[src/rtl/float64_pkg.sv]
// Shared constants for the binary64 soft-float datapath: field widths, class
// encodings, unpacker FSM state codes and exception flag bits.
package float64_pkg;

    localparam int EXP_W  = 11;
    localparam int FRAC_W = 52;
    localparam int ZEXP_W = 13;
    localparam int ZSIG_W = 64;

    localparam logic [EXP_W-1:0] EXP_MAX = 11'd2047;

    localparam logic [2:0] CLS_ZERO   = 3'd0;
    localparam logic [2:0] CLS_SUBNRM = 3'd1;
    localparam logic [2:0] CLS_NORMAL = 3'd2;
    localparam logic [2:0] CLS_INF    = 3'd3;
    localparam logic [2:0] CLS_QNAN   = 3'd4;
    localparam logic [2:0] CLS_SNAN   = 3'd5;

    // One-hot; S_NORM keeps its code even in builds without the normalizer.
    localparam logic [3:0] S_IDLE   = 4'b0001;
    localparam logic [3:0] S_DECODE = 4'b0010;
    localparam logic [3:0] S_NORM   = 4'b0100;
    localparam logic [3:0] S_DONE   = 4'b1000;

    localparam logic [31:0] FLAG_INVALID = 32'h0000_0010;
    localparam logic [31:0] FLAG_INEXACT = 32'h0000_0001;

endpackage

[src/rtl/float64_classify.sv]
// Combinational classifier: biased exponent and fraction fields to class code,
// plus the final zExp/zSig for every class that needs no normalization.
module float64_classify
    import float64_pkg::*;
(
    input  logic [EXP_W-1:0]  exp_field,
    input  logic [FRAC_W-1:0] frac_field,
    output logic [2:0]        cls,
    output logic [ZEXP_W-1:0] init_exp,
    output logic [ZSIG_W-1:0] init_sig
);

    always_comb begin
        // NOTE: every output gets a default first so no path leaves one unassigned (no latch).
        cls      = CLS_ZERO;
        init_exp = '0;
        init_sig = '0;
        if (exp_field == '0) begin
            // Subnormals report zeros here; the normalizer (or flush) supplies the result.
            if (frac_field != '0)
                cls = CLS_SUBNRM;
        end else if (exp_field == EXP_MAX) begin
            init_exp = {2'b00, EXP_MAX};
            init_sig = {2'b00, frac_field, 10'b0};
            if (frac_field == '0)
                cls = CLS_INF;
            else if (frac_field[FRAC_W-1])
                cls = CLS_QNAN;
            else
                cls = CLS_SNAN;
        end else begin
            cls      = CLS_NORMAL;
            init_exp = {2'b00, exp_field};
            init_sig = {1'b0, 1'b1, frac_field, 10'b0};
        end
    end

endmodule

[src/rtl/unpack_float64.sv]
// Iterative IEEE-754 binary64 unpacker under ap_start/ap_done handshake.
// Define FLOAT64_SUBNORMAL_EN to normalize subnormals; otherwise they flush to zero.
module unpack_float64
    import float64_pkg::*;
(
    input  logic              ap_clk,
    input  logic              ap_rst,
    input  logic              ap_start,
    output logic              ap_done,
    output logic              ap_idle,
    output logic              ap_ready,
    input  logic [63:0]       a,
    input  logic [31:0]       float_exception_flag_i,
    output logic [31:0]       float_exception_flag_o,
    output logic              float_exception_flag_o_ap_vld,
    output logic              zSign,
    output logic [ZEXP_W-1:0] zExp,
    output logic [ZSIG_W-1:0] zSig,
    output logic [2:0]        cls
);

    logic [3:0]        state;
    logic [63:0]       a_reg;
    logic [2:0]        dec_cls;
    logic [ZEXP_W-1:0] dec_exp;
    logic [ZSIG_W-1:0] dec_sig;

    float64_classify u_classify (
        .exp_field  (a_reg[62:52]),
        .frac_field (a_reg[51:0]),
        .cls        (dec_cls),
        .init_exp   (dec_exp),
        .init_sig   (dec_sig)
    );

`ifdef FLOAT64_SUBNORMAL_EN
    logic [FRAC_W:0]   sig53;
    logic [FRAC_W:0]   sig53_next;
    logic [ZEXP_W-1:0] norm_exp;
    logic [ZEXP_W-1:0] norm_exp_next;

    assign sig53_next    = {sig53[FRAC_W-1:0], 1'b0};
    assign norm_exp_next = norm_exp - 13'd1;
`endif

    always_ff @(posedge ap_clk) begin
        if (ap_rst) begin
            // NOTE: every register, including the captured operand, clears on reset so an aborted operand leaves no trace.
            state <= S_IDLE;
            a_reg <= '0;
            zSign <= 1'b0;
            zExp  <= '0;
            zSig  <= '0;
            cls   <= CLS_ZERO;
`ifdef FLOAT64_SUBNORMAL_EN
            sig53    <= '0;
            norm_exp <= '0;
`endif
        end else begin
            // NOTE: state uses non-blocking assignments so every register samples pre-edge values.
            case (state)
                S_IDLE: begin
                    if (ap_start) begin
                        a_reg <= a;
                        state <= S_DECODE;
                    end
                end
                S_DECODE: begin
                    if (dec_cls == CLS_SUBNRM) begin
`ifdef FLOAT64_SUBNORMAL_EN
                        sig53    <= {1'b0, a_reg[51:0]};
                        norm_exp <= 13'd1;
                        state    <= S_NORM;
`else
                        zSign <= a_reg[63];
                        zExp  <= '0;
                        zSig  <= '0;
                        cls   <= CLS_ZERO;
                        state <= S_DONE;
`endif
                    end else begin
                        zSign <= a_reg[63];
                        zExp  <= dec_exp;
                        zSig  <= dec_sig;
                        cls   <= dec_cls;
                        state <= S_DONE;
                    end
                end
`ifdef FLOAT64_SUBNORMAL_EN
                S_NORM: begin
                    sig53    <= sig53_next;
                    norm_exp <= norm_exp_next;
                    // Exit on the shift that lands the leading one in the integer position.
                    if (sig53_next[FRAC_W]) begin
                        zSign <= a_reg[63];
                        zExp  <= norm_exp_next;
                        zSig  <= {1'b0, sig53_next, 10'b0};
                        cls   <= CLS_SUBNRM;
                        state <= S_DONE;
                    end
                end
`endif
                S_DONE:  state <= S_IDLE;
                default: state <= S_IDLE;
            endcase
        end
    end

    assign ap_done  = (state == S_DONE);
    assign ap_ready = ap_done;
    assign ap_idle  = (state == S_IDLE) && !ap_start;

    // cls is already registered for this operand when S_DONE is entered.
    assign float_exception_flag_o_ap_vld = ap_done && (cls == CLS_SNAN);
    assign float_exception_flag_o = float_exception_flag_o_ap_vld
                                  ? (float_exception_flag_i | FLAG_INVALID)
                                  : float_exception_flag_i;

endmodule
[config.mk]
export PLATFORM = asap7
export DESIGN_NAME = unpack_float64
export DESIGN_NICKNAME = d
export VERILOG_FILES = /design/src/rtl/float64_pkg.sv /design/src/rtl/float64_classify.sv /design/src/rtl/unpack_float64.sv
export SDC_FILE = /design/constraint.sdc
export NUM_CORES = 1
export LEC_CHECK = 0
export ABC_CLOCK_PERIOD_IN_PS = 257
export BUFFER_PORTS_ARGS = -buffer_cell BUFx2_ASAP7_75t_R
export CORE_MARGIN = 1
export CORE_UTILIZATION = 52
export CORNER = BC
export DETAILED_ROUTE_END_ITERATION = 10
export PLACE_DENSITY = 0.81
export SYNTH_ARGS = -nofsm -noshare
export SYNTH_HDL_FRONTEND = slang
export SYNTH_SLANG_ARGS = --single-unit
[constraint.sdc]
# times in ps, capacitances in fF
create_clock -name ap_clk -period 257 [get_ports ap_clk]
set_clock_uncertainty 5 [all_clocks]
set_input_delay 38.55 -clock ap_clk [delete_from_list [all_inputs] [get_ports ap_clk]]
set_output_delay 38.55 -clock ap_clk [all_outputs]
set_load 1 [all_outputs]
Word level (Yosys, flattened, before mapping) --
Cells that the tools add are included.
Cells by class: add/subtract/negate cells 0, $mul 0, div/mod/pow operators 0, magnitude comparators 0, eq/ne operators 7, shifts and indexed selects 0, multiplexer cells 15, bitwise gates (word level) 0, reductions and logical operators 7
Operator list (count):
- $mux W64 | 2
- $mux W63 | 1
- $logic_not A52 Y1 | 1
- $reduce_bool A52 Y1 | 1
- $mux W13 | 2
- $mux W3 | 4
- $eq A11 B11 Y1 const B | 1
- $logic_not A11 Y1 | 1
- $mux W11 | 1
- $pmux W4 S2 | 1
- $mux W5 | 1
- $eq A4 B1 Y1 const B | 1
- $eq A4 B2 Y1 const B | 1
- $eq A4 B4 Y1 const B | 1
- $mux W4 | 1
- $eq A3 B1 Y1 const B | 1
- $eq A3 B3 Y1 const B | 1
- $logic_and A1 B1 Y1 | 2
- $mux W1 | 2
- $ne A2 B2 Y1 const B | 1
- $reduce_and A2 Y1 | 1
- $logic_not A1 Y1 | 1
Word-level totals: flip-flop bits (word level) 149, latch bits 0, bits in writable memories 0, memory bits (read-only) 0, bits of input ports 99, output and inout bits 117, logic and storage cells 35, memories kept 0

Longest topological paths before layout --
Gate-level depths: netlist of run 1.
word-level depth 6, gate-level depth with buffers 7, gate-level depth less buffers 5

Cells and area by module --
From an unflattened synthesis of run 1, not the netlist that was laid out.
Unflattened totals: cell total of the unflattened synthesis 803, area total of the unflattened synthesis 100.238 um^2
Modules (own cells, without submodules):
- unpack_float64 | times used 1, cells an instance 692, area each 90.440 um^2, seq. area each 43.157 um^2
- float64_classify | times used 1, cells an instance 111, area each 9.798 um^2, seq. area each 0.000 um^2

Least setup slack after synthesis of run 1 --
Ideal clock, no wire load.
path type reg-to-reg, from reg a_reg[52], to reg zSig[11], library setup time 6.0 ps, arrival time 174.3 ps, required time 246.0 ps, path slack 71.7 ps, stages on the path, launching flop included 8, buffers on the path 2, period minus slack after synthesis 185.3 ps, cell sequence DFFHQNx1 AND4x1 AND5x2 OR2x2 BUFx12f BUFx12f OAI22x1 AND2x4
On the way: cells in the longest elaborated chain, start to end 5, elaborated cells on any way between the ends 7, classes of those cells 2 x eq/ne; 4 x mux; 1 x reduce/logical
RTL lines:
- from (decl) | line unpack_float64.sv:23 | logic [63:0] a_reg;
- from (signal assigned) | line unpack_float64.sv:50 | a_reg <= '0;
- from (signal assigned) | line unpack_float64.sv:64 | a_reg <= a;
- $eq A11 B11 Y1 | line float64_classify.sv:22 | end else if (exp_field == EXP_MAX) begin
- $mux W3 | line float64_classify.sv:22
- $mux W3 | line float64_classify.sv:18 | if (exp_field == '0) begin
- $eq A3 B1 Y1 | line unpack_float64.sv:69 | if (dec_cls == CLS_SUBNRM) begin
- $mux W64 * | line unpack_float64.sv:69
- to (signal assigned) | line unpack_float64.sv:84 | zSig <= dec_sig;
- to (decl) | line unpack_float64.sv:18 | output logic [ZSIG_W-1:0] zSig,
Mark *: on every way between the ends. The rest lies on a longest branch, timed or not. A chain may end at the register's enable or synchronous reset.

Final worst setup path of run 1 --
from reg state[3], to out float_exception_flag_o[4]
On the way: cells in the longest elaborated chain, start to end 3
RTL lines:
- from (decl) | line unpack_float64.sv:22 | logic [3:0] state;
- from (signal assigned) | line unpack_float64.sv:49 | state <= S_IDLE;
- from (signal assigned) | line unpack_float64.sv:65 | state <= S_DECODE;
- from (signal assigned) | line unpack_float64.sv:79 | state <= S_DONE;
- $eq A4 B4 Y1 | line unpack_float64.sv:109 | assign ap_done = (state == S_DONE);
- $logic_and A1 B1 Y1 | line unpack_float64.sv:114 | assign float_exception_flag_o_ap_vld = ap_done && (cls == CLS_SNAN);
- $mux W5 | line unpack_float64.sv:116 | ? (float_exception_flag_i | FLAG_INVALID)
- to (decl) | line unpack_float64.sv:14 | output logic [31:0] float_exception_flag_o,
Every way passes these cells.

==> run summary, run 1 <==
Clock transition at the registers of the reported paths - 12 ps
Worst r2r src - state[0]$_SDFFE_PP1P_
Total wire length - 1726 um
Routed len/inst - 1.993 um
Ports - 216
Outcome - finished clean
Crit path max fanout - 3
Clock buffer count from CTS - 17
Hold worst-path end - a_reg[32]$_SDFFE_PP0P_
# setup viols final - 0
Cells after Synth - 599
Layout cell share with drive strength beyond 1 - 0.5039
Gr ovfl total - 0
Vias per std cell - 6.804
Period Utilization, post-route - 0.9360
Max_cap viols - 0
Chip height - 14.89 um
Final core occ - 0.6383
CP startpoint kind - register
CTS tree - done
Tmin final - 240.5 ps
Maximum root-to-sink buffer count - 2
Pre-Repair DR Iteration Count - 3
Hold Path Origin - a[32]
Antenna Cells - 0
Sequential area share after synthesis - 0.4559
Critical path origin - state[3]$_SDFFE_PP0P_
Main synth FF type - DFFHQNx1
Rel. slew slack - 0.6622
HP Class - input port to register
RR Endpoint - a_reg[56]$_SDFFE_PP0P_
Cell count after placement - 768
Dpl ws - 50.89 ps
#FFs+latches synth - 135
Final setup margin - 16.45 ps
Syn avg cell area - 0.1442 sq um
Required @ worst endpoint - 213 ps
Cell Area, Synth - 86.36 sq um
Max reg flops - 64
WHS Path Cells - 3
Worst r2r path cells - 6
First-pass GRT wire length - 2752 um
DRC Markers - 0
H-tree depth - 4
Lkg Pwr - 68.00 nW
Core footprint - 163.1 sq um
Pins Over Slew Limit - 0
Tightest Pin Transition - 108.1 ps
Die width - 14.89 um
All-layer global routing usage - 0.09502
Cell Rows - 47
Fin. Hold Viols - 0
Setup Total Neg Slack - 0 ps
Worst-Skew Late Latency - 62 ps
Type of the worst setup path - register to primary output
Highest clock rate - 4.157 GHz
PortBufs - 140
VDD IR-drop max - 6.841 mV
Clock sink count - 135
Fin nets - 859
Largest net degree at the start of global routing - 67
Starting Density - 0.5295
WP data arrival - 197 ps
Async SR Flop Fraction - 0
RSZ-0062 raised after global routing - no
Pwr Density - 20430 nW/um^2
Hold-fix buffers, CTS - 67
R2R setup slack - 44 ps
# fillers - 788
M3 WL - 779 um
Total number of yosys warnings - 1
HPWL Detailed - 1232 um
Area growth syn-to-layout - 20.55%
M2 WL - 637 um
Global placer's final weighted congestion - 0.5690
Die Area - 221.6 sq um
Via count - 5892
Root buffer cell - BUFx4
Post-cts resize count - 0
DR iter-0 viols - 183
Post-CTS Setup Bufs - 0
Cell variety after synth - 27
DR WL M4 - 196 um
Routed Antenna Nets - 0
CP Capture Type - primary output
Finished Layout Cells - 866
Number of global-route vias before repair - 5722
==> critical path, stage by stage (launching register included) <==
cell and delay [ps]:
DFFHQNx1 41, INVx1 12, AND3x1 26, AND4x1 28, OR2x2 16, BUFx2 13
==> cells by family (layout without fill, tap and decap cells) <==
logic type,count (synthesis),in the layout,share of synthesized area
buffers and inverters,161,322,0.1339
other,1,13,0.0005065
flip-flops,135,135,0.4559
AO/OA/AOI/OAI,134,134,0.1980
AND/OR/NAND/NOR,168,168,0.2117
==> layout by cell type, fill, tap and decap left out <==
| master | count |
|---|---|
| AND2x2 | 5 |
| AND2x4 | 50 |
| AND3x1 | 3 |
| AND3x2 | 1 |
| AND4x1 | 12 |
| AND5x1 | 6 |
| AND5x2 | 1 |
| AO21x1 | 2 |
| AO22x1 | 1 |
| AOI21x1 | 1 |
| BUFx10 | 16 |
| BUFx12 | 4 |
| BUFx2 | 209 |
| BUFx24 | 3 |
| BUFx3 | 4 |
| BUFx4 | 1 |
| BUFx4f | 4 |
| BUFx6f | 7 |
| DFFHQNx1 | 135 |
| INVx1 | 72 |
| INVx2 | 1 |
| INVx3 | 1 |
| NAND2x1 | 78 |
| NAND2x2 | 1 |
| NOR2x1 | 2 |
| OA211x2 | 77 |
| OAI21x1 | 1 |
| OAI22x1 | 52 |
| OR2x2 | 2 |
| OR3x1 | 2 |
| OR3x2 | 1 |
| OR3x4 | 1 |
| OR4x1 | 2 |
| OR5x1 | 1 |
| TIELOx1 | 13 |
==> where the power goes <==
part,internal (mW),total (mW),switching (mW)
sequential,0.854,0.904,0.0502
combinational,0.127,0.232,0.105
clock,0.674,0.991,0.316
==> layout make-up <==
type | instances | area (sq um) | area share
repair buffers | 218 | 16.46 | 0.1581
multi-input cells | 302 | 35.46 | 0.3406
clock buffers | 30 | 6.226 | 0.05980
well taps | 94 | 2.741 | 0.02633
tie cells | 13 | 0.5686 | 0.005462
clock inverters | 1 | 0.07290 | 0.0007003
flip-flops and latches | 135 | 39.37 | 0.3782
inverters | 73 | 3.208 | 0.03081
==> synth_stat cells, types with 2 or more instances <==
| master | number | share of area |
|---|---|---|
| AND2x2 | 5 | 0.0051 |
| OAI22x1 | 52 | 0.088 |
| AND5x1 | 6 | 0.0081 |
| BUFx12f | 6 | 0.018 |
| INVx1 | 73 | 0.037 |
| OR2x2 | 2 | 0.0020 |
| OR4x1 | 2 | 0.0024 |
| AND4x1 | 12 | 0.014 |
| OA211x2 | 77 | 0.10 |
| AO21x1 | 2 | 0.0020 |
| AND3x1 | 4 | 0.0041 |
| NAND2x1 | 79 | 0.080 |
| DFFHQNx1 | 135 | 0.46 |
| NOR2x1 | 2 | 0.0020 |
| BUFx3 | 2 | 0.0020 |
| BUFx2 | 74 | 0.062 |
| AND2x4 | 50 | 0.084 |
| OR3x1 | 2 | 0.0020 |
| BUFx10 | 6 | 0.014 |
==> how the worst max path moves through the flow <==
| stage | endpoint | slack, ps | cells past startpoint |
|---|---|---|---|
| floorplan | zSig[11]$_SDFFE_PP0P_ | 72 | 7 |
| global placement | a_reg[63]$_SDFFE_PP0P_ | 55 | 6 |
| detailed placement | a_reg[53]$_SDFFE_PP0P_ | 51 | 6 |
| CTS | float_exception_flag_o[4] | 17 | 5 |
| global route | float_exception_flag_o[4] | 10 | 5 |
| finish | float_exception_flag_o[4] | 16 | 5 |
==> per-stage QoR <==
stage                     power [mW]  hold slack [ps]  cell area, sq um
after floorplan                1.109            28.28             86.88
after detailed placement       1.134            40.51             92.92
after global placement         1.130            38.55             92.92
after CTS                      2.131            1.610             104.1
final                          2.127            4.233             104.1
after global routing           2.168           0.8629             104.1
==> per-layer routing <==
layer	vias to the layer above	global-route usage	share of wire
M6	0	0.003418	0.0023
M1	2278	-	-
M4	145	0.04301	0.11
M7	-	0	0
M5	20	0.04458	0.063
M2	3077	0.2032	0.37
M3	372	0.1757	0.45
(Power assumes the default switching activity.)
==> inputs of run 2 (changes only) <==
CELL_PAD_IN_SITES_DETAIL_PLACEMENT = 1   (was default)
CELL_PAD_IN_SITES_GLOBAL_PLACEMENT = 1   (was default)
CORE_UTILIZATION = 41   (was 52)
PLACE_DENSITY = default   (was 0.81)
PLACE_DENSITY_LB_ADDON = 0.1   (was default)
==> run 2 against run 1 <==
Flip-flop and latch count stayed put. Die area is 23% higher. Sequential share of layout area is 0.21 points lower. Critical path type unchanged. Critical endpoint unchanged. Largest power group unchanged.
==> run summary, run 2 (synthesized netlist as in run 1, its figures left out) <==
Max reg flops - 64
Layout cell share with drive strength beyond 1 - 0.5077
Crit path max fanout - 3
Clock sink count - 135
Required @ worst endpoint - 213 ps
Starting Density - 0.4170
Final core occ - 0.5054
HPWL Detailed - 1323 um
Routed len/inst - 2.094 um
Rel. slew slack - 0.7197
Worst-Skew Late Latency - 62 ps
Largest net degree at the start of global routing - 41
Antenna Cells - 0
PortBufs - 140
Critical path origin - state[3]$_SDFFE_PP0P_
Worst r2r src - a_reg[52]$_SDFFE_PP0P_
Die Area - 272.7 sq um
Vias per std cell - 6.617
Area growth syn-to-layout - 21.21%
Dpl ws - 42.74 ps
Switching part of the total - 0.2299
Core footprint - 207.1 sq um
Outcome - finished clean
Most frequent cells in the layout - 211 x BUFx2, 135 x DFFHQNx1, 78 x NAND2x1
Highest clock rate - 4.190 GHz
First-pass GRT wire length - 2891 um
CP startpoint kind - register
Seq pwr share - 0.436
CTS tree - done
Routed Antenna Nets - 0
Lkg Pwr - 68.36 nW
WP data arrival - 195 ps
Hold slack final - 3.511 ps
Post-Place Cell Area - 93.75 sq um
Tightest Pin Transition - 89.69 ps
Fin nets - 866
DRC Markers - 0
Design Area, Final - 104.7 sq um
Gr ovfl total - 0
Finished Layout Cells - 884
HP Class - input port to register
Via count - 5849
Net Switching - 0.4758 mW
Period Utilization, post-route - 0.9287
H-tree depth - 4
Setup Total Neg Slack - 0 ps
VDD IR-drop max - 6.122 mV
Cell count after placement - 784
Pwr Density - 19770 nW/um^2
Clock transition at the registers of the reported paths - 12 ps
Clock buffer count from CTS - 17
Global placer's final weighted congestion - 0.5538
Post-CTS Setup Bufs - 0
DR iter-0 viols - 130
Gate power share - 0.113
Commonest non-fill, non-tap cell in the layout - BUFx2
Number of global-route vias before repair - 5855
Tmin final - 238.7 ps
All-layer global routing usage - 0.08395
Internal - 1.594 mW
FF+latch area - 39.37 sq um
Clk network pwr share - 0.450
Cell Rows - 53
Ports - 216
Area of the multi-input gates - 35.46 sq um
Fin. Hold Viols - 0
Chip height - 16.51 um
# fillers - 1361
Pre-Repair DR Iteration Count - 4
Total wire length - 1851 um
Pwr Total - 2.070 mW
Pins Over Slew Limit - 0
Hold Path Origin - a[58]
Final setup margin - 18.31 ps
CP Capture Type - primary output
Die width - 16.51 um
Type of the worst setup path - register to primary output
# setup viols final - 0
Max_cap viols - 0
Root buffer cell - BUFx4
RSZ-0062 raised after global routing - no
Maximum root-to-sink buffer count - 2
[run 2: cell types whose count changed in the layout (fill, tap and decap cells not counted), sizes merged]
cell,delta
INV,+2
BUF,+4
[run 2: repair_timing]
item,in CTS,in global routing
resized for setup,0,0
hold buffers,67,3
hold endpoints to repair,67,3
[run 2: final cells by class]
type,count,share of cell area
well taps,106,0.02953
flip-flops and latches,135,0.3761
repair buffers,225,0.1638
clock buffers,27,0.05349
inverters,73,0.03078
multi-input cells,302,0.3388
tie cells,13,0.005433
clock inverters,3,0.002089
[run 2: final timing paths]
path	to	slack [ps]	cells past startpoint
max	float_exception_flag_o[4]	18	5
min reg2reg	cls[2]$_SDFFE_PP0P_	40	2
min	a_reg[58]$_SDFFE_PP0P_	4	3
max reg2reg	zSig[48]$_SDFFE_PP0P_	38	6
[run 2: routing by layer]
layer | up-vias | wire length [um] | GRT usage
M3 | 263 | 854 | 0.1591
M7 | - | 0 | 0
M1 | 2291 | - | -
M6 | 0 | 3 | 0.002364
M2 | 3140 | 748 | 0.1878
M5 | 16 | 98 | 0.03145
M4 | 139 | 147 | 0.03268
[run 2: power groups by stage]
stage                     sequential (mW)  combinational [mW]  clock, mW
after floorplan                     0.920               0.189          0
after CTS                           0.904               0.235      0.943
final                               0.903               0.235      0.932
after detailed placement            0.927               0.211          0
after global routing                0.906               0.247      0.967
after global placement              0.926               0.209          0
[run 2: worst max-delay path, cell delays in order (launching register included)]
cell      delay (ps)
DFFHQNx1          41
INVx1             12
AND3x1            25
AND4x1            27
OR2x2             15
BUFx2             13
==> inputs of run 3 (changes only) <==
ABC_CLOCK_PERIOD_IN_PS = 220   (was 257)
clock period = 220 ps   (was 257 ps; I/O delays follow)
==> run 3 against run 2 <==
The run now ends with setup timing unresolved. Clock power up 4.1%. Via count grew 5.4%. Utilization rose by 2.6 points. Highest routed layer unchanged.
==> run summary, run 3 (synthesized netlist as in run 1, its figures left out) <==
Highest clock rate - 4.409 GHz
CTS tree - done
Pre-Repair DR Iteration Count - 3
Type of the worst setup path - register to primary output
Die Area - 272.7 sq um
# fillers - 1432
Clock transition at the registers of the reported paths - 12 ps
H-tree depth - 4
Crit path max fanout - 2
HP Class - input port to register
Starting Density - 0.4170
Commonest non-fill, non-tap cell in the layout - BUFx2
Lkg Pwr - 71.99 nW
Gr ovfl total - 0
Area growth syn-to-layout - 27.39%
Pins Over Slew Limit - 0
Worst-Skew Late Latency - 63 ps
Core footprint - 207.1 sq um
Cell Rows - 53
Tmin final - 226.8 ps
Via count - 6166
Clock buffer count from CTS - 17
Maximum root-to-sink buffer count - 2
Ports - 216
Max reg flops - 64
Rel. slew slack - 0.7434
Clock sink count - 135
First-pass GRT wire length - 3044 um
Total wire length - 1923 um
Die width - 16.51 um
Root buffer cell - BUFx4
Required @ worst endpoint - 182 ps
CP Capture Type - primary output
Routed len/inst - 1.993 um
Routed Antenna Nets - 0
Vias per std cell - 6.390
WP data arrival - 189 ps
Layout cell share with drive strength beyond 1 - 0.5565
All-layer global routing usage - 0.08775
Antenna Cells - 0
Most frequent cells in the layout - 273 x BUFx2, 135 x DFFHQNx1, 78 x NAND2x1
DR iter-0 viols - 149
Period Utilization, post-route - 1.031
Failing checks - setup timing
Chip height - 16.51 um
Tightest Pin Transition - 82.11 ps
Finished Layout Cells - 965
CP startpoint kind - register
Outcome - complete, but fails checks
RSZ-0062 raised after global routing - yes
Max_cap viols - 0
Fin nets - 945
# setup viols final - 2
Pwr Density - 21220 nW/um^2
Dpl ws - 26.52 ps
HPWL Detailed - 1325 um
Fin. Hold Viols - 0
Global placer's final weighted congestion - 0.5666
Number of global-route vias before repair - 6232
PortBufs - 140
DRC Markers - 0
VDD IR-drop max - 5.373 mV
Final setup margin - -6.810 ps
Largest net degree at the start of global routing - 47
Cell count after placement - 794
run 3: through the flow:
stage	instance area [sq um]	utilization	hold WS, ps	total power [mW]	setup TNS [ps]
6_report	110.0	0.5312	8.386	2.334	-9.933
5_1_grt	110.0	0.5312	5.770	2.391	-29.43
4_1_cts	109.7	0.5296	0.3917	2.343	-4.589
3_5_place_dp	94.62	0.4569	38.98	1.339	0
3_3_place_gp	94.62	0.4569	38.13	1.337	0
2_1_floorplan	86.88	-	22.73	1.296	0
run 3: per-layer routing:
layer / vias up / part of all wire / track usage / routed length, um
M7: - / 0 / 0 / 0
M4: 134 / 0.076 / 0.03547 / 147
M1: 2451 / - / - / -
M2: 3299 / 0.39 / 0.1877 / 755
M5: 16 / 0.044 / 0.02872 / 84
M6: 0 / 0.0016 / 0.002364 / 3
M3: 266 / 0.48 / 0.1755 / 932
run 3: worst paths after layout:
| path | slack (ps) | endpoint | depth (start not counted) | start |
|---|---|---|---|---|
| min reg2reg | 39 | cls[2]$_SDFFE_PP0P_ | 2 | cls[2]$_SDFFE_PP0P_ |
| max reg2reg | 12 | zSig[31]$_SDFFE_PP0P_ | 8 | state[3]$_SDFFE_PP0P_ |
| min | 8 | a_reg[4]$_SDFFE_PP0P_ | 4 | a[4] |
| max | -7 | float_exception_flag_o[4] | 5 | state[3]$_SDFFE_PP0P_ |
run 3: repair_timing:
action | CTS | global route
endpoints found under the setup margin | 2 | 3
pin swaps | 1 | 0
hold buffers | 132 | 2
setup buffers | 3 | 2
hold endpoints to repair | 68 | 2
resized for setup | 2 | 1
run 3: critical path, stage by stage (launching register included):
cell and delay [ps]:
DFFHQNx1 38, INVx1 12, AND3x2 23, AND4x1 24
OR2x2 16, BUFx3 12
run 3: cell type report:
cell class	count	area [sq um]	area share
Multi-Input combinational cell	302	35.49	0.3226
Inverter	73	3.222	0.02929
Clock buffer	24	4.418	0.04016
Timing Repair Buffer	304	23.14	0.2103
Sequential cell	135	39.37	0.3579
Clock inverter	8	0.7144	0.006494
Tie cell	13	0.5686	0.005169
Tap cell	106	3.091	0.02810
run 3: power breakdown:
group          switching [mW]  total (mW)  internal (mW)
combinational           0.137       0.314          0.176
clock                   0.403       0.970          0.567
sequential             0.0540        1.05          0.996
total                   0.594        2.33           1.74
